$ cat src/rtl/ooo_pkg.sv
// Shared definitions for the out-of-order core: tag and data widths,
// the reorder buffer entry layout, and the result-bus FSM states.
package ooo_pkg;

  localparam int TAG_W     = 3;
  localparam int DATA_W    = 32;
  localparam int ROB_DEPTH = 8;
  localparam int COUNT_W   = TAG_W + 1;

  typedef struct packed {
    logic              valid;
    logic              done;
    logic              bcast;
    logic              exc;
    logic [TAG_W-1:0]  dest;
    logic [DATA_W-1:0] value;
  } rob_entry_t;

  typedef enum logic {
    IDLE  = 1'b0,
    PULSE = 1'b1
  } bus_state_t;

endpackage

$ cat src/rtl/reorder_buffer.sv
// Eight-entry circular reorder buffer: two-wide allocate, tag-addressed completion,
// one-at-a-time result broadcast, in-order commit and exception flush.
module reorder_buffer
  import ooo_pkg::*;
(
  input  logic               clk,
  input  logic               reset,
  input  logic               alloc_one,
  input  logic               alloc_two,
  input  logic [TAG_W-1:0]   alloc_a_dest,
  input  logic [TAG_W-1:0]   alloc_b_dest,
  output logic [TAG_W-1:0]   alloc_a_tag,
  output logic [TAG_W-1:0]   alloc_b_tag,
  output logic [COUNT_W-1:0] free_slots,
  input  logic               add_done,
  input  logic               mul_done,
  input  logic [TAG_W-1:0]   add_tag,
  input  logic [TAG_W-1:0]   mul_tag,
  input  logic [DATA_W-1:0]  add_value,
  input  logic [DATA_W-1:0]  mul_value,
  input  logic               add_exc,
  input  logic               mul_exc,
  output logic               ROB_bus_trigger,
  output logic               ROB_exception_flush,
  output logic [TAG_W-1:0]   ROB_bus_tag,
  output logic [DATA_W-1:0]  ROB_bus_value,
  output logic               commit_valid,
  output logic [TAG_W-1:0]   commit_dest,
  output logic [DATA_W-1:0]  commit_value
);

  rob_entry_t           entries [ROB_DEPTH];
  logic [TAG_W-1:0]     head;
  logic [TAG_W-1:0]     tail;
  logic [COUNT_W-1:0]   count;
  bus_state_t           state;
  bus_state_t           state_next;

  logic [ROB_DEPTH-1:0] bcast_ready;
  rob_entry_t           head_entry;
  logic                 do_flush;
  logic                 do_commit;
  logic                 do_bcast;
  logic                 sel_found;
  logic [TAG_W-1:0]     sel_idx;
  logic                 add_hit;
  logic                 mul_hit;
  logic [1:0]           n_alloc;

  // Oldest ready entry in program order: the lowest distance from head wins.
  function automatic logic [TAG_W:0] oldest_ready(input logic [ROB_DEPTH-1:0] ready,
                                                  input logic [TAG_W-1:0]     start);
    logic [TAG_W:0]   result;
    logic [TAG_W-1:0] idx;
    result = '0;
    for (int i = ROB_DEPTH - 1; i >= 0; i--) begin
      idx = start + TAG_W'(i);
      if (ready[idx]) result = {1'b1, idx};
    end
    return result;
  endfunction

  assign alloc_a_tag = tail;
  assign alloc_b_tag = tail + TAG_W'(1);
  assign free_slots  = COUNT_W'(ROB_DEPTH) - count;
  assign head_entry  = entries[head];

  always_comb begin
    bcast_ready = '0;
    for (int i = 0; i < ROB_DEPTH; i++) begin
      bcast_ready[i] = entries[i].valid & entries[i].done & ~entries[i].bcast & ~entries[i].exc;
    end
  end

  always_comb begin
    do_flush  = (state == IDLE) && head_entry.valid && head_entry.done && head_entry.exc;
    do_commit = head_entry.valid && head_entry.done && head_entry.bcast && !head_entry.exc;
    {sel_found, sel_idx} = oldest_ready(bcast_ready, head);
    do_bcast  = (state == IDLE) && !do_flush && sel_found;

    // A request that does not fit is dropped whole; alloc_two shadows alloc_one.
    n_alloc = 2'd0;
    if (alloc_two) begin
      n_alloc = (free_slots >= COUNT_W'(2)) ? 2'd2 : 2'd0;
    end else if (alloc_one) begin
      n_alloc = (free_slots != '0) ? 2'd1 : 2'd0;
    end

    add_hit = add_done && entries[add_tag].valid && !entries[add_tag].done;
    mul_hit = mul_done && !(add_done && (add_tag == mul_tag)) &&
              entries[mul_tag].valid && !entries[mul_tag].done;
  end

  always_comb begin
    state_next = state;
    case (state)
      IDLE:    if (do_flush || do_bcast) state_next = PULSE;
      PULSE:   state_next = IDLE;
      default: state_next = IDLE;
    endcase
  end

  always_ff @(posedge clk or negedge reset) begin
    if (!reset) state <= IDLE;
    else        state <= state_next;
  end

  always_ff @(posedge clk or negedge reset) begin
    if (!reset) begin
      for (int i = 0; i < ROB_DEPTH; i++) entries[i] <= '0;
      head                <= '0;
      tail                <= '0;
      count               <= '0;
      ROB_bus_trigger     <= 1'b0;
      ROB_exception_flush <= 1'b0;
      ROB_bus_tag         <= '0;
      ROB_bus_value       <= '0;
      commit_valid        <= 1'b0;
      commit_dest         <= '0;
      commit_value        <= '0;
    end else begin
      ROB_bus_trigger     <= 1'b0;
      ROB_exception_flush <= 1'b0;
      commit_valid        <= 1'b0;

      if (add_hit) begin
        entries[add_tag].done  <= 1'b1;
        entries[add_tag].value <= add_value;
        entries[add_tag].exc   <= add_exc;
      end
      if (mul_hit) begin
        entries[mul_tag].done  <= 1'b1;
        entries[mul_tag].value <= mul_value;
        entries[mul_tag].exc   <= mul_exc;
      end

      if (do_bcast) begin
        ROB_bus_trigger        <= 1'b1;
        ROB_bus_tag            <= sel_idx;
        ROB_bus_value          <= entries[sel_idx].value;
        entries[sel_idx].bcast <= 1'b1;
      end

      if (do_commit) begin
        commit_valid  <= 1'b1;
        commit_dest   <= head_entry.dest;
        commit_value  <= head_entry.value;
        entries[head] <= '0;
      end

      if (n_alloc != 2'd0) begin
        entries[tail] <= '{valid: 1'b1, done: 1'b0, bcast: 1'b0, exc: 1'b0,
                           dest: alloc_a_dest, value: '0};
      end
      if (n_alloc == 2'd2) begin
        entries[tail + TAG_W'(1)] <= '{valid: 1'b1, done: 1'b0, bcast: 1'b0, exc: 1'b0,
                                       dest: alloc_b_dest, value: '0};
      end

      head  <= head + TAG_W'(do_commit);
      tail  <= tail + TAG_W'(n_alloc);
      count <= count + COUNT_W'(n_alloc) - COUNT_W'(do_commit);

      // The excepting instruction and everything younger are discarded; this
      // overrides every other update made above in the same cycle.
      if (do_flush) begin
        for (int i = 0; i < ROB_DEPTH; i++) entries[i] <= '0;
        head                <= head + TAG_W'(1);
        tail                <= head + TAG_W'(1);
        count               <= '0;
        ROB_bus_trigger     <= 1'b1;
        ROB_exception_flush <= 1'b1;
        ROB_bus_tag         <= head;
        ROB_bus_value       <= '0;
      end
    end
  end

endmodule

$ cat config.mk
export PLATFORM = ihp-sg13g2
export DESIGN_NAME = reorder_buffer
export DESIGN_NICKNAME = d
export VERILOG_FILES = /design/src/rtl/ooo_pkg.sv /design/src/rtl/reorder_buffer.sv
export SDC_FILE = /design/constraint.sdc
export NUM_CORES = 1
export LEC_CHECK = 0
export BUFFER_PORTS_ARGS = -buffer_cell sg13g2_buf_4
export CORE_UTILIZATION = 30
export CTS_BUF_LIST = sg13g2_buf_2 sg13g2_buf_4 sg13g2_buf_8
export DETAILED_ROUTE_END_ITERATION = 16
export GPL_ROUTABILITY_DRIVEN = 0
export HOLD_SLACK_MARGIN = 0.12
export PLACE_DENSITY = 0.56
export REMOVE_ABC_BUFFERS = 1
export SLEW_MARGIN = 10
export SYNTH_ARGS = -nofsm -noshare
export SYNTH_HDL_FRONTEND = slang
export SYNTH_SLANG_ARGS = --single-unit
$ cat constraint.sdc
create_clock -name clk -period 3.9 [get_ports clk]
set_input_delay 0.195 -clock clk [delete_from_list [all_inputs] [get_ports clk]]
set_output_delay 0.195 -clock clk [all_outputs]
set_load 0.005 [all_outputs]
# After elaboration in Yosys (flattened, before gate mapping)
# Index checks and enable logic that the tools add are counted.
[classes] addsub=13 n_lt_le_gt_ge=21 eq_ne=2 n_mux=89 bitwise_logic=49 n_reduce_logical=29
[ops] op="312-bit bitwise mux" count=9
[ops] op="312-bit 2-to-1 mux" count=7
[ops] op="39-bit demux with 3-bit select" count=10
[ops] op="39-bit binary-select mux with 3-bit select" count=4
[ops] op="39-bit 2-to-1 mux" count=9
[ops] op="312-bit bitwise AND" count=1
[ops] op="312-bit NOT" count=1
[ops] op="32-bit 2-to-1 mux" count=6
[ops] op="38-bit 2-to-1 mux" count=2
[ops] op="36-bit 2-to-1 mux" count=2
[ops] op="37-bit 2-to-1 mux" count=1
[ops] op="4-bit 2-to-1 mux" count=9
[ops] op="3-bit by 4-bit < comparator with 1-bit output, second input constant" count=8
[ops] op="1-bit bitwise AND" count=24
[ops] op="1-bit binary-select mux with 3-bit select" count=8
[ops] op="4-bit >= comparator, second input constant" count=6
[ops] op="4-bit by 1-bit < comparator with 1-bit output, second input constant" count=6
[ops] op="3-bit NOT with 4-bit output" count=6
[ops] op="1-bit logical AND" count=20
[ops] op="1-bit NOT" count=17
[ops] op="1-bit 2-to-1 mux" count=15
[ops] op="3-bit adder, second input constant" count=4
[ops] op="3-bit 2-to-1 mux" count=4
[ops] op="3-bit by 1-bit adder with 3-bit output, second input constant" count=2
[ops] op="other kinds (15)" count=22
[totals] ff_bits=396 inputBits=84 out_inout_bits=83 wordCells=262

# Depth between registers and ports, before layout
# Gate-level depths: netlist of run 1.
[logic_depth] word_depth=27 mapped_depth=17 depth_no_buf=10

# Worst setup path after synthesis of run 1
# OpenSTA, ideal clock, no wires.
[synth_timing] path_type="reg2reg" from="register entries[272] (netlist bit)" to="register ROB_bus_value[23]" setup_time_ns=0.125 t_arrival_ns=1.834 required_time_ns=3.775 slack_ns=1.941 stages_incl_launch_ff=17 n_path_buf=6 period_less_slack_ns=1.959 path_cell_list="dfrbpq_1 -> buf_4 -> and2_1 -> buf_4 -> and2_1 -> mux4_1 -> mux2_1 -> buf_4 -> a221oi_1 -> or4_2 -> nand3_1 -> buf_4 -> buf_16 -> buf_16 -> mux4_1 -> nand3_1 -> nand3_1"
[synth_via] elab_chain_len=19 word_cells_on_any_way=43 classes_between="32 x mux; 4 x bitwise; 7 x reduce/logical"
[synth_rtl] item="from (decl)" line_no="reorder_buffer.sv:32" rtl="rob_entry_t entries [ROB_DEPTH];"
[synth_rtl] item="from (signal, indexed assignment)" line_no="reorder_buffer.sv:152" rtl="entries[tail] <= '{valid: 1'b1, done: 1'b0, bcast: 1'b0, exc: 1'b0,"
[synth_rtl] item="from (signal, indexed assignment)" line_no="reorder_buffer.sv:156" rtl="entries[tail + TAG_W'(1)] <= '{valid: 1'b1, done: 1'b0, bcast: 1'b0, exc: 1'b0,"
[synth_rtl] item="1-bit bitwise AND (3 in series)" line_no="reorder_buffer.sv:71" rtl="bcast_ready[i] = entries[i].valid & entries[i].done & ~entries[i].bcast & ~entries[i].exc;"
[synth_rtl] item="1-bit binary-select mux with 3-bit select" line_no="reorder_buffer.sv:58" rtl="if (ready[idx]) result = {1'b1, idx};"
[synth_rtl] item="1-bit 2-to-1 mux (not written as such)" line_no="reorder_buffer.sv:58"
[synth_rtl] item="4-bit 2-to-1 mux (8 in series)" line_no="reorder_buffer.sv:58"
[synth_rtl] item="3-bit NOT with 4-bit output (not written as such)" line_no="reorder_buffer.sv:140" rtl="ROB_bus_value <= entries[sel_idx].value;"
[synth_rtl] item="39-bit binary-select mux with 3-bit select" line_no="reorder_buffer.sv:140"
[synth_rtl] item="32-bit 2-to-1 mux (not written as such) (2 in series)" line_no="reorder_buffer.sv:140"
[synth_rtl] item="32-bit 2-to-1 mux" line_no="reorder_buffer.sv:137" rtl="if (do_bcast) begin"
[synth_rtl] item="32-bit 2-to-1 mux" line_no="reorder_buffer.sv:166" rtl="if (do_flush) begin"
[synth_rtl] item="to (signal assigned)" line_no="reorder_buffer.sv:140"
[synth_rtl] item="to (decl)" line_no="reorder_buffer.sv:26" rtl="output logic [DATA_W-1:0] ROB_bus_value,"
# Several ways; a longest one is shown, not always the timed one. The select of a mux whose other input is x is not followed.
# A chain may end at the register's enable or synchronous reset.

# Final worst setup path of run 1
[layout_timing] from="register head[2]" to="register entries[140] (netlist bit)"
[layout_via] elab_chain_len=22 word_cells_on_any_way=62 classes_between="7 x add/sub; 2 x order compare; 38 x mux; 4 x bitwise; 11 x reduce/logical"
[layout_rtl] item="from (decl)" line_no="reorder_buffer.sv:33" rtl="logic [TAG_W-1:0] head;"
[layout_rtl] item="from (signal assigned)" line_no="reorder_buffer.sv:160" rtl="head <= head + TAG_W'(do_commit);"
[layout_rtl] item="from (signal assigned)" line_no="reorder_buffer.sv:168" rtl="head <= head + TAG_W'(1);"
[layout_rtl] item="3-bit adder" line_no="reorder_buffer.sv:57" rtl="idx = start + TAG_W'(i);"
[layout_rtl] item="1-bit binary-select mux with 3-bit select" line_no="reorder_buffer.sv:58"
[layout_rtl] item="1-bit 2-to-1 mux (not written as such)" line_no="reorder_buffer.sv:58"
[layout_rtl] item="4-bit 2-to-1 mux (8 in series)" line_no="reorder_buffer.sv:58"
[layout_rtl] item="3-bit NOT with 4-bit output (not written as such)" line_no="reorder_buffer.sv:141" rtl="entries[sel_idx].bcast <= 1'b1;"
[layout_rtl] item="39-bit demux with 3-bit select" line_no="reorder_buffer.sv:141"
[layout_rtl] item="312-bit bitwise mux" line_no="reorder_buffer.sv:141"
[layout_rtl] item="312-bit 2-to-1 mux" line_no="reorder_buffer.sv:137"
[layout_rtl] item="312-bit bitwise AND (no source line)"
[layout_rtl] item="312-bit 2-to-1 mux" line_no="reorder_buffer.sv:144" rtl="if (do_commit) begin"
[layout_rtl] item="312-bit bitwise mux" line_no="reorder_buffer.sv:152"
[layout_rtl] item="312-bit 2-to-1 mux" line_no="reorder_buffer.sv:151" rtl="if (n_alloc != 2'd0) begin"
[layout_rtl] item="312-bit bitwise mux" line_no="reorder_buffer.sv:156"
[layout_rtl] item="312-bit 2-to-1 mux" line_no="reorder_buffer.sv:155" rtl="if (n_alloc == 2'd2) begin"
[layout_rtl] item="312-bit 2-to-1 mux *" line_no="reorder_buffer.sv:166"
# Mark *: on every way between the ends. The rest lies on a longest branch, timed or not. The select of a mux whose other input is x is not followed.

==> results.json, run 1 <==
{
  "cts_sinks": 395,
  "dr_wl_metal4_mm": 4.99,
  "ys_seq_area_share_pct": 41.1,
  "worst_ep_required_time_ns": 4.12,
  "cp_num_buf_inv": 6,
  "fmax_ghz": 0.317,
  "final_area_um2": 51700,
  "htree_levels": 3,
  "portBuffers": 166,
  "drtIter0Drc": 1366,
  "maxCapViolCount": 0,
  "ys_types": 39,
  "layout-drive-gt1-share_pct": 9.48,
  "crit_chain": "buf_1, buf_2, mux4_1, mux2_1, o21ai_1, nand2b_1, buf_1, nand3_1, buf_2, buf_2, nor3_1, dlygate4sd3_1",
  "mostFrequentLayoutCells": "nor2_1, dfrbpq_1, buf_1",
  "grt_busiest_layer": "Metal2",
  "dp_slack_ns": 0.820,
  "cts_tree": "built",
  "drv_fanout": 0,
  "cp-endpoint": "entries[140]$_DFF_PN0_",
  "path_clk_slew_ns": 0.04,
  "wirelength_mm": 132,
  "antenna_found_initial": 2,
  "place_hpwl_mm": 102,
  "worst_path_max_delay_cell": "nand3_1",
  "core_um2": 155000,
  "worstHoldPathType": "input pin to flop",
  "ant_nets": 0,
  "ios": 167,
  "path_max_fanout": 8,
  "slew_headroom_pct": 55.6,
  "pwr_density_cell_nw_per_um2": 458,
  "diodes": 0,
  "critPathKind": "flop to flop",
  "grt_usage_pct": 9.05,
  "grt_pass1_vias": 22600,
  "grt_max_degree": 9,
  "avgViaCountPerCell": 7.22,
  "cts_buffer_depth": 3,
  "grtUsagemetal4_pct": 0.316,
  "tns_ns": 0,
  "vias": 22300,
  "taps": 0,
  "setup_viol": 0,
  "cts_setup_buffers": 0,
  "grt_pass1_wl_mm": 190,
  "fin_ws_ns": 0.741,
  "synth_cells": 2764,
  "grt_remaining_overflow": 0,
  "min-delay-start": "add_value[28]",
  "n_fill_cell": 10100,
  "synth_seq_cells": 395,
  "r2r-end": "entries[140]$_DFF_PN0_",
  "vdd.ir_drop.worst_mv": 7.96,
  "insertion_delay_ns": 0.34,
  "wl_metal2_mm": 65.7,
  "start_util_pct": 30.2,
  "hold_violations": 0,
  "crit_path_end_kind": "flop",
  "rows": 104,
  "final.setup_skew_ns": 0.0158,
  "syn_avg_cell_area_um2": 17.0,
  "worst_pin_slew_ns": 1.11,
  "area_delta_synth_final_pct": 9.95,
  "place_area_um2": 48800,
  "avgRoutedWirePerCell_um": 42.9,
  "wl_metal3_mm": 61.4,
  "drv_slew": 0,
  "leakage_nw": 6760,
  "dieArea_um2": 186000,
  "timing.critical_path.mode_cell": "buf_2",
  "r2r_cells": 12,
  "synth_warnings": 1,
  "finalCritPeriodShare_pct": 81.0,
  "critPathArrivalTime_ns": 3.38,
  "cp-startpoint": "head[2]$_DFF_PN0_",
  "r2r-start": "head[2]$_DFF_PN0_",
  "power.total_mw": 23.7,
  "die_w_um": 431,
  "die-height_um": 431,
  "grtUsagemetal2_pct": 21.2,
  "first_pass_iters": 5,
  "drcViolationCount": 0,
  "status": "finished, final reports clean",
  "synthesis.area_um2": 47000,
  "layout.nets": 3166,
  "crit_family": "buffers and inverters",
  "gr-usage-metal3_pct": 15.1,
  "cts_made_buffers": 59,
  "reg2reg_slack_ns": 0.74,
  "root_buffer": "buf_8",
  "layout_commonest_cell": "nor2_1",
  "cp_slowest_stage_delay_ns": 0.48,
  "min_period_ns": 3.16,
  "rsz0062_at_grt": "false",
  "cp_num_cells": 12,
  "start_kind": "flop"
}
worst register-to-register path, delay by kind of cell, from the launching register on:
kind / cells / stage delay (ns)
multiplexers: 2 / 0.40
flip-flops: 1 / 0.27
AO/OA/AOI/OAI: 1 / 0.09
buffers and inverters: 6 / 1.53
AND/OR/NAND/NOR: 3 / 0.77
cell usage after synthesis, drive strengths merged:
cell	count	area, um2
nand2	102	762
nand3b	36	457
xor2	2	29.0
and4	2	29.0
or3	4	50.8
a22oi	24	260
o21ai	41	372
mux2	212	3850
dfrbpq	395	19400
and2	67	608
nor4	10	131
nor3	300	2750
nor2	579	4230
or2	11	99.8
nor2b	88	809
xnor2	13	189
and3	5	63.5
nand4	3	32.7
a221oi	87	1260
a21oi	117	1060
nand3	90	816
mux4	155	5910
nand2b	25	227
buf	367	3460
a21o	6	76.2
inv	21	120
or4	2	30.8
stage by stage:
step                hold slack (ns)  instances  utilization, %
floorplan                     0.269       2397               -
global placement              0.296       2941            31.4
detailed placement            0.298       2941            31.4
CTS                           0.126       3090            33.3
global route                  0.134       3090            33.3
finish                        0.159       3090            33.3
layer usage:
metal	vias to the layer above	part of all wire [%]
Metal5	-	0.23
Metal4	22	3.8
Metal3	648	46
Metal2	10800	50
Metal1	10800	-
kinds of logic after synthesis:
| logic type | share of synthesized area [%] |
|---|---|
| XOR/XNOR | 0.463 |
| buffers and inverters | 7.61 |
| flip-flops | 41.1 |
| AO/OA/AOI/OAI | 6.45 |
| multiplexers | 20.7 |
| AND/OR/NAND/NOR | 23.6 |
registers in the layout, summed over array words and instances, names as in the netlist:
| register | flops |
|---|---|
| count | 4 |
| ROB_bus_trigger | 1 |
| entries | 312 |
| ROB_bus_tag | 3 |
| commit_dest | 3 |
| ROB_exception_flush | 1 |
| head | 3 |
| commit_valid | 1 |
| alloc_a_tag | 3 |
| ROB_bus_value | 32 |
| commit_value | 32 |
how the worst min path moves through the flow:
stage                                        end  slack (ns)  cells past startpoint
floorplan                 entries[114]$_DFF_PN0_        0.27                      2
global placement    commit_value[22]$_DFFE_PN0P_        0.30                      2
detailed placement  commit_value[19]$_DFFE_PN0P_        0.30                      2
CTS                       entries[145]$_DFF_PN0_        0.13                      3
global route              entries[145]$_DFF_PN0_        0.13                      3
finish                    entries[301]$_DFF_PN0_        0.16                      3
power by group:
part / total [mW] / switching (mW) / internal, mW
Combinational: 12.5 / 5.78 / 6.70
Clock: 2.36 / 1.12 / 1.23
Sequential: 8.83 / 0.889 / 7.94
Total: 23.7 / 7.79 / 15.9
timing repair:
action	4_1_cts	5_1_grt
resized for setup	0	0
endpoints found under the hold margin	286	0
hold buffers	80	0
final cells by class:
type	instances	area [um2]	share of cell area [%]
Clock buffer	65	1530	2.97
Sequential cell	395	19400	37.4
Timing Repair Buffer	624	6580	12.7
Clock inverter	4	23.6	0.0456
Multi-Input combinational cell	1981	24100	46.6
Inverter	21	120	0.232
(Power assumes the default switching activity.)
==> run 2, diff against run 1 <==
--- a/config.mk
+++ b/config.mk
@@ -11,7 +11,7 @@
 export DETAILED_ROUTE_END_ITERATION = 16
 export GPL_ROUTABILITY_DRIVEN = 0
 export HOLD_SLACK_MARGIN = 0.12
-export PLACE_DENSITY = 0.56
+export PLACE_DENSITY = 0.58
 export REMOVE_ABC_BUFFERS = 1
 export SLEW_MARGIN = 10
 export SYNTH_ARGS = -nofsm -noshare
==> constraint.sdc (replaced) <==
create_clock -name clk -period 2.65 [get_ports clk]
set_input_delay 0.1325 -clock clk [delete_from_list [all_inputs] [get_ports clk]]
set_output_delay 0.1325 -clock clk [all_outputs]
set_load 0.005 [all_outputs]
==> run 2 against run 1 <==
  * Power increased by 50%
  * Worst hold slack improved by 0.079 ns
  * Critical path depth down 1
  * Worst setup slack got worse by 0.56 ns
  * Clock skew shrank 0.0059 ns
  * Combinational power increased by 50%
  * Sequential cell count unchanged
  * Via count is 0.85% higher
  * Largest power group unchanged
  * Highest routed layer unchanged
==> results.json, run 2 (synthesized netlist as in run 1, its figures left out) <==
{
  "timing.critical_path.mode_cell": "mux4_1",
  "final_util_pct": 34.2,
  "htree_levels": 3,
  "grt_usage_pct": 9.00,
  "mostFrequentLayoutCells": "nor2_1, dfrbpq_1, buf_1",
  "start_util_pct": 30.2,
  "place_area_um2": 49800,
  "cts_buffer_depth": 3,
  "pwr-share-comb_pct": 53.1,
  "final_area_um2": 53200,
  "final.setup_skew_ns": 0.00990,
  "crit_family": "simple AND/OR/NAND/NOR gates",
  "grt_max_degree": 9,
  "hold_violations": 0,
  "n_fill_cell": 9960,
  "maxCapViolCount": 0,
  "critPathArrivalTime_ns": 2.68,
  "root_buffer": "buf_8",
  "grt_remaining_overflow": 0,
  "fmax_ghz": 0.405,
  "worstHoldPathType": "input pin to asynchronous set/reset pin",
  "layout-drive-gt1-share_pct": 11.8,
  "drcViolationCount": 0,
  "diodes": 0,
  "ios": 167,
  "slew_headroom_pct": 78.1,
  "core_um2": 155000,
  "max_flop_register": "entries",
  "cp-startpoint": "entries[194]$_DFF_PN0_",
  "seq_power_share_pct": 37.0,
  "path_clk_slew_ns": 0.04,
  "rows": 104,
  "cp-endpoint": "ROB_bus_value[27]$_DFFE_PN0P_",
  "drv_slew": 0,
  "p_clk_share_pct": 9.8,
  "antenna_found_initial": 0,
  "cp_num_cells": 11,
  "reg2reg_slack_ns": 0.18,
  "vdd.ir_drop.worst_mv": 19.6,
  "grt_pass1_wl_mm": 191,
  "vias": 22500,
  "place_hpwl_mm": 103,
  "r2r-end": "ROB_bus_value[27]$_DFFE_PN0P_",
  "drtIter0Drc": 1389,
  "portBuffers": 166,
  "seq_area_um2": 19400,
  "area_delta_synth_final_pct": 13.0,
  "avgRoutedWirePerCell_um": 41.1,
  "r2r-start": "entries[194]$_DFF_PN0_",
  "cp_num_buf_inv": 1,
  "die_w_um": 431,
  "multi_input_area_um2": 24100,
  "cp_slowest_stage_delay_ns": 0.32,
  "grt_pass1_vias": 23100,
  "status": "finished, final reports clean",
  "setup_viol": 0,
  "die-height_um": 431,
  "cts_tree": "built",
  "p_sw_mw": 11.4,
  "start_kind": "flop",
  "finalCritPeriodShare_pct": 93.3,
  "avgViaCountPerCell": 7.04,
  "path_max_fanout": 7,
  "insertion_delay_ns": 0.34,
  "largest_reg_flops": 312,
  "pwr_density_cell_nw_per_um2": 666,
  "crit_chain": "nand2_2, nand2b_1, mux4_1, mux2_1, a221oi_1, or4_2, and3_1, buf_1, mux4_1, nand3b_1, nand3_1",
  "worst_ep_required_time_ns": 2.86,
  "drv_fanout": 0,
  "critPathKind": "flop to flop",
  "first_pass_iters": 5,
  "leakage_nw": 6700,
  "dieArea_um2": 186000,
  "layout_commonest_cell": "nor2_1",
  "layout.nets": 3271,
  "worst_path_max_delay_cell": "mux4_1",
  "cts_made_buffers": 59,
  "worst_pin_slew_ns": 0.549,
  "ant_nets": 0,
  "top_regs": "entries (312), ROB_bus_value (32), commit_value (32)",
  "wirelength_mm": 131,
  "p_sw_share_pct": 32.1,
  "p_int_mw": 24.0,
  "min_period_ns": 2.47,
  "tns_ns": 0,
  "cts_sinks": 395,
  "r2r_cells": 11,
  "taps": 0,
  "crit_path_end_kind": "flop"
}
-- run 2: changes by cell type in the layout (fill, tap and decap cells not counted), sizes merged --
cell / change
dlygate4sd3: +24
buf: +82
inv: -3
-- run 2: worst min path at each step --
stage | depth (start not counted) | slack, ns | to
global placement | 2 | 0.30 | entries[114]$_DFF_PN0_
CTS | 2 | 0.20 | entries[202]$_DFF_PN0_
floorplan | 0 | 0.23 | ROB_bus_tag[0]$_DFFE_PN0P_
finish | 2 | 0.24 | entries[202]$_DFF_PN0_
detailed placement | 2 | 0.30 | commit_value[8]$_DFFE_PN0P_
global route | 2 | 0.21 | entries[202]$_DFF_PN0_
-- run 2: per-layer routing --
layer	wire [um]	up-vias	GRT usage (%)
Metal5	121	-	0
Metal4	5080	16	0.260
Metal3	61400	625	15.2
Metal2	64700	10800	21.0
Metal1	-	11000	-
-- run 2: power groups by stage --
stage / logic, mW / registers [mW] / clock network [mW]
after floorplan: 10.2 / 12.8 / 0
after global placement: 18.2 / 13.2 / 0
after detailed placement: 18.3 / 13.2 / 0
after CTS: 18.7 / 13.1 / 3.48
after global routing: 20.1 / 13.3 / 3.71
final: 18.8 / 13.1 / 3.48
-- run 2: what timing repair did --
action | in CTS | in global routing
hold buffers | 104 | 0
setup buffers | 0 | 5
endpoints found under the setup margin | 0 | 26
resized for setup | 0 | 13
endpoints found under the hold margin | 289 | 0
-- run 2: metrics by stage --
step	total power, mW	instances	hold slack (ns)	setup WS [ns]
floorplan	23.0	2397	0.230	-4.23
global placement	31.4	3017	0.295	0.208
detailed placement	31.5	3017	0.296	0.167
CTS	35.3	3188	0.203	0.0571
global route	37.1	3193	0.210	-0.0127
finish	35.4	3193	0.238	0.179
-- run 2: area by class of cell --
class / count / share of cell area, %
Clock buffer: 66 / 2.93
Sequential cell: 395 / 36.4
Inverter: 21 / 0.225
Timing Repair Buffer: 729 / 15.0
Multi-Input combinational cell: 1981 / 45.4
Clock inverter: 1 / 0.0137
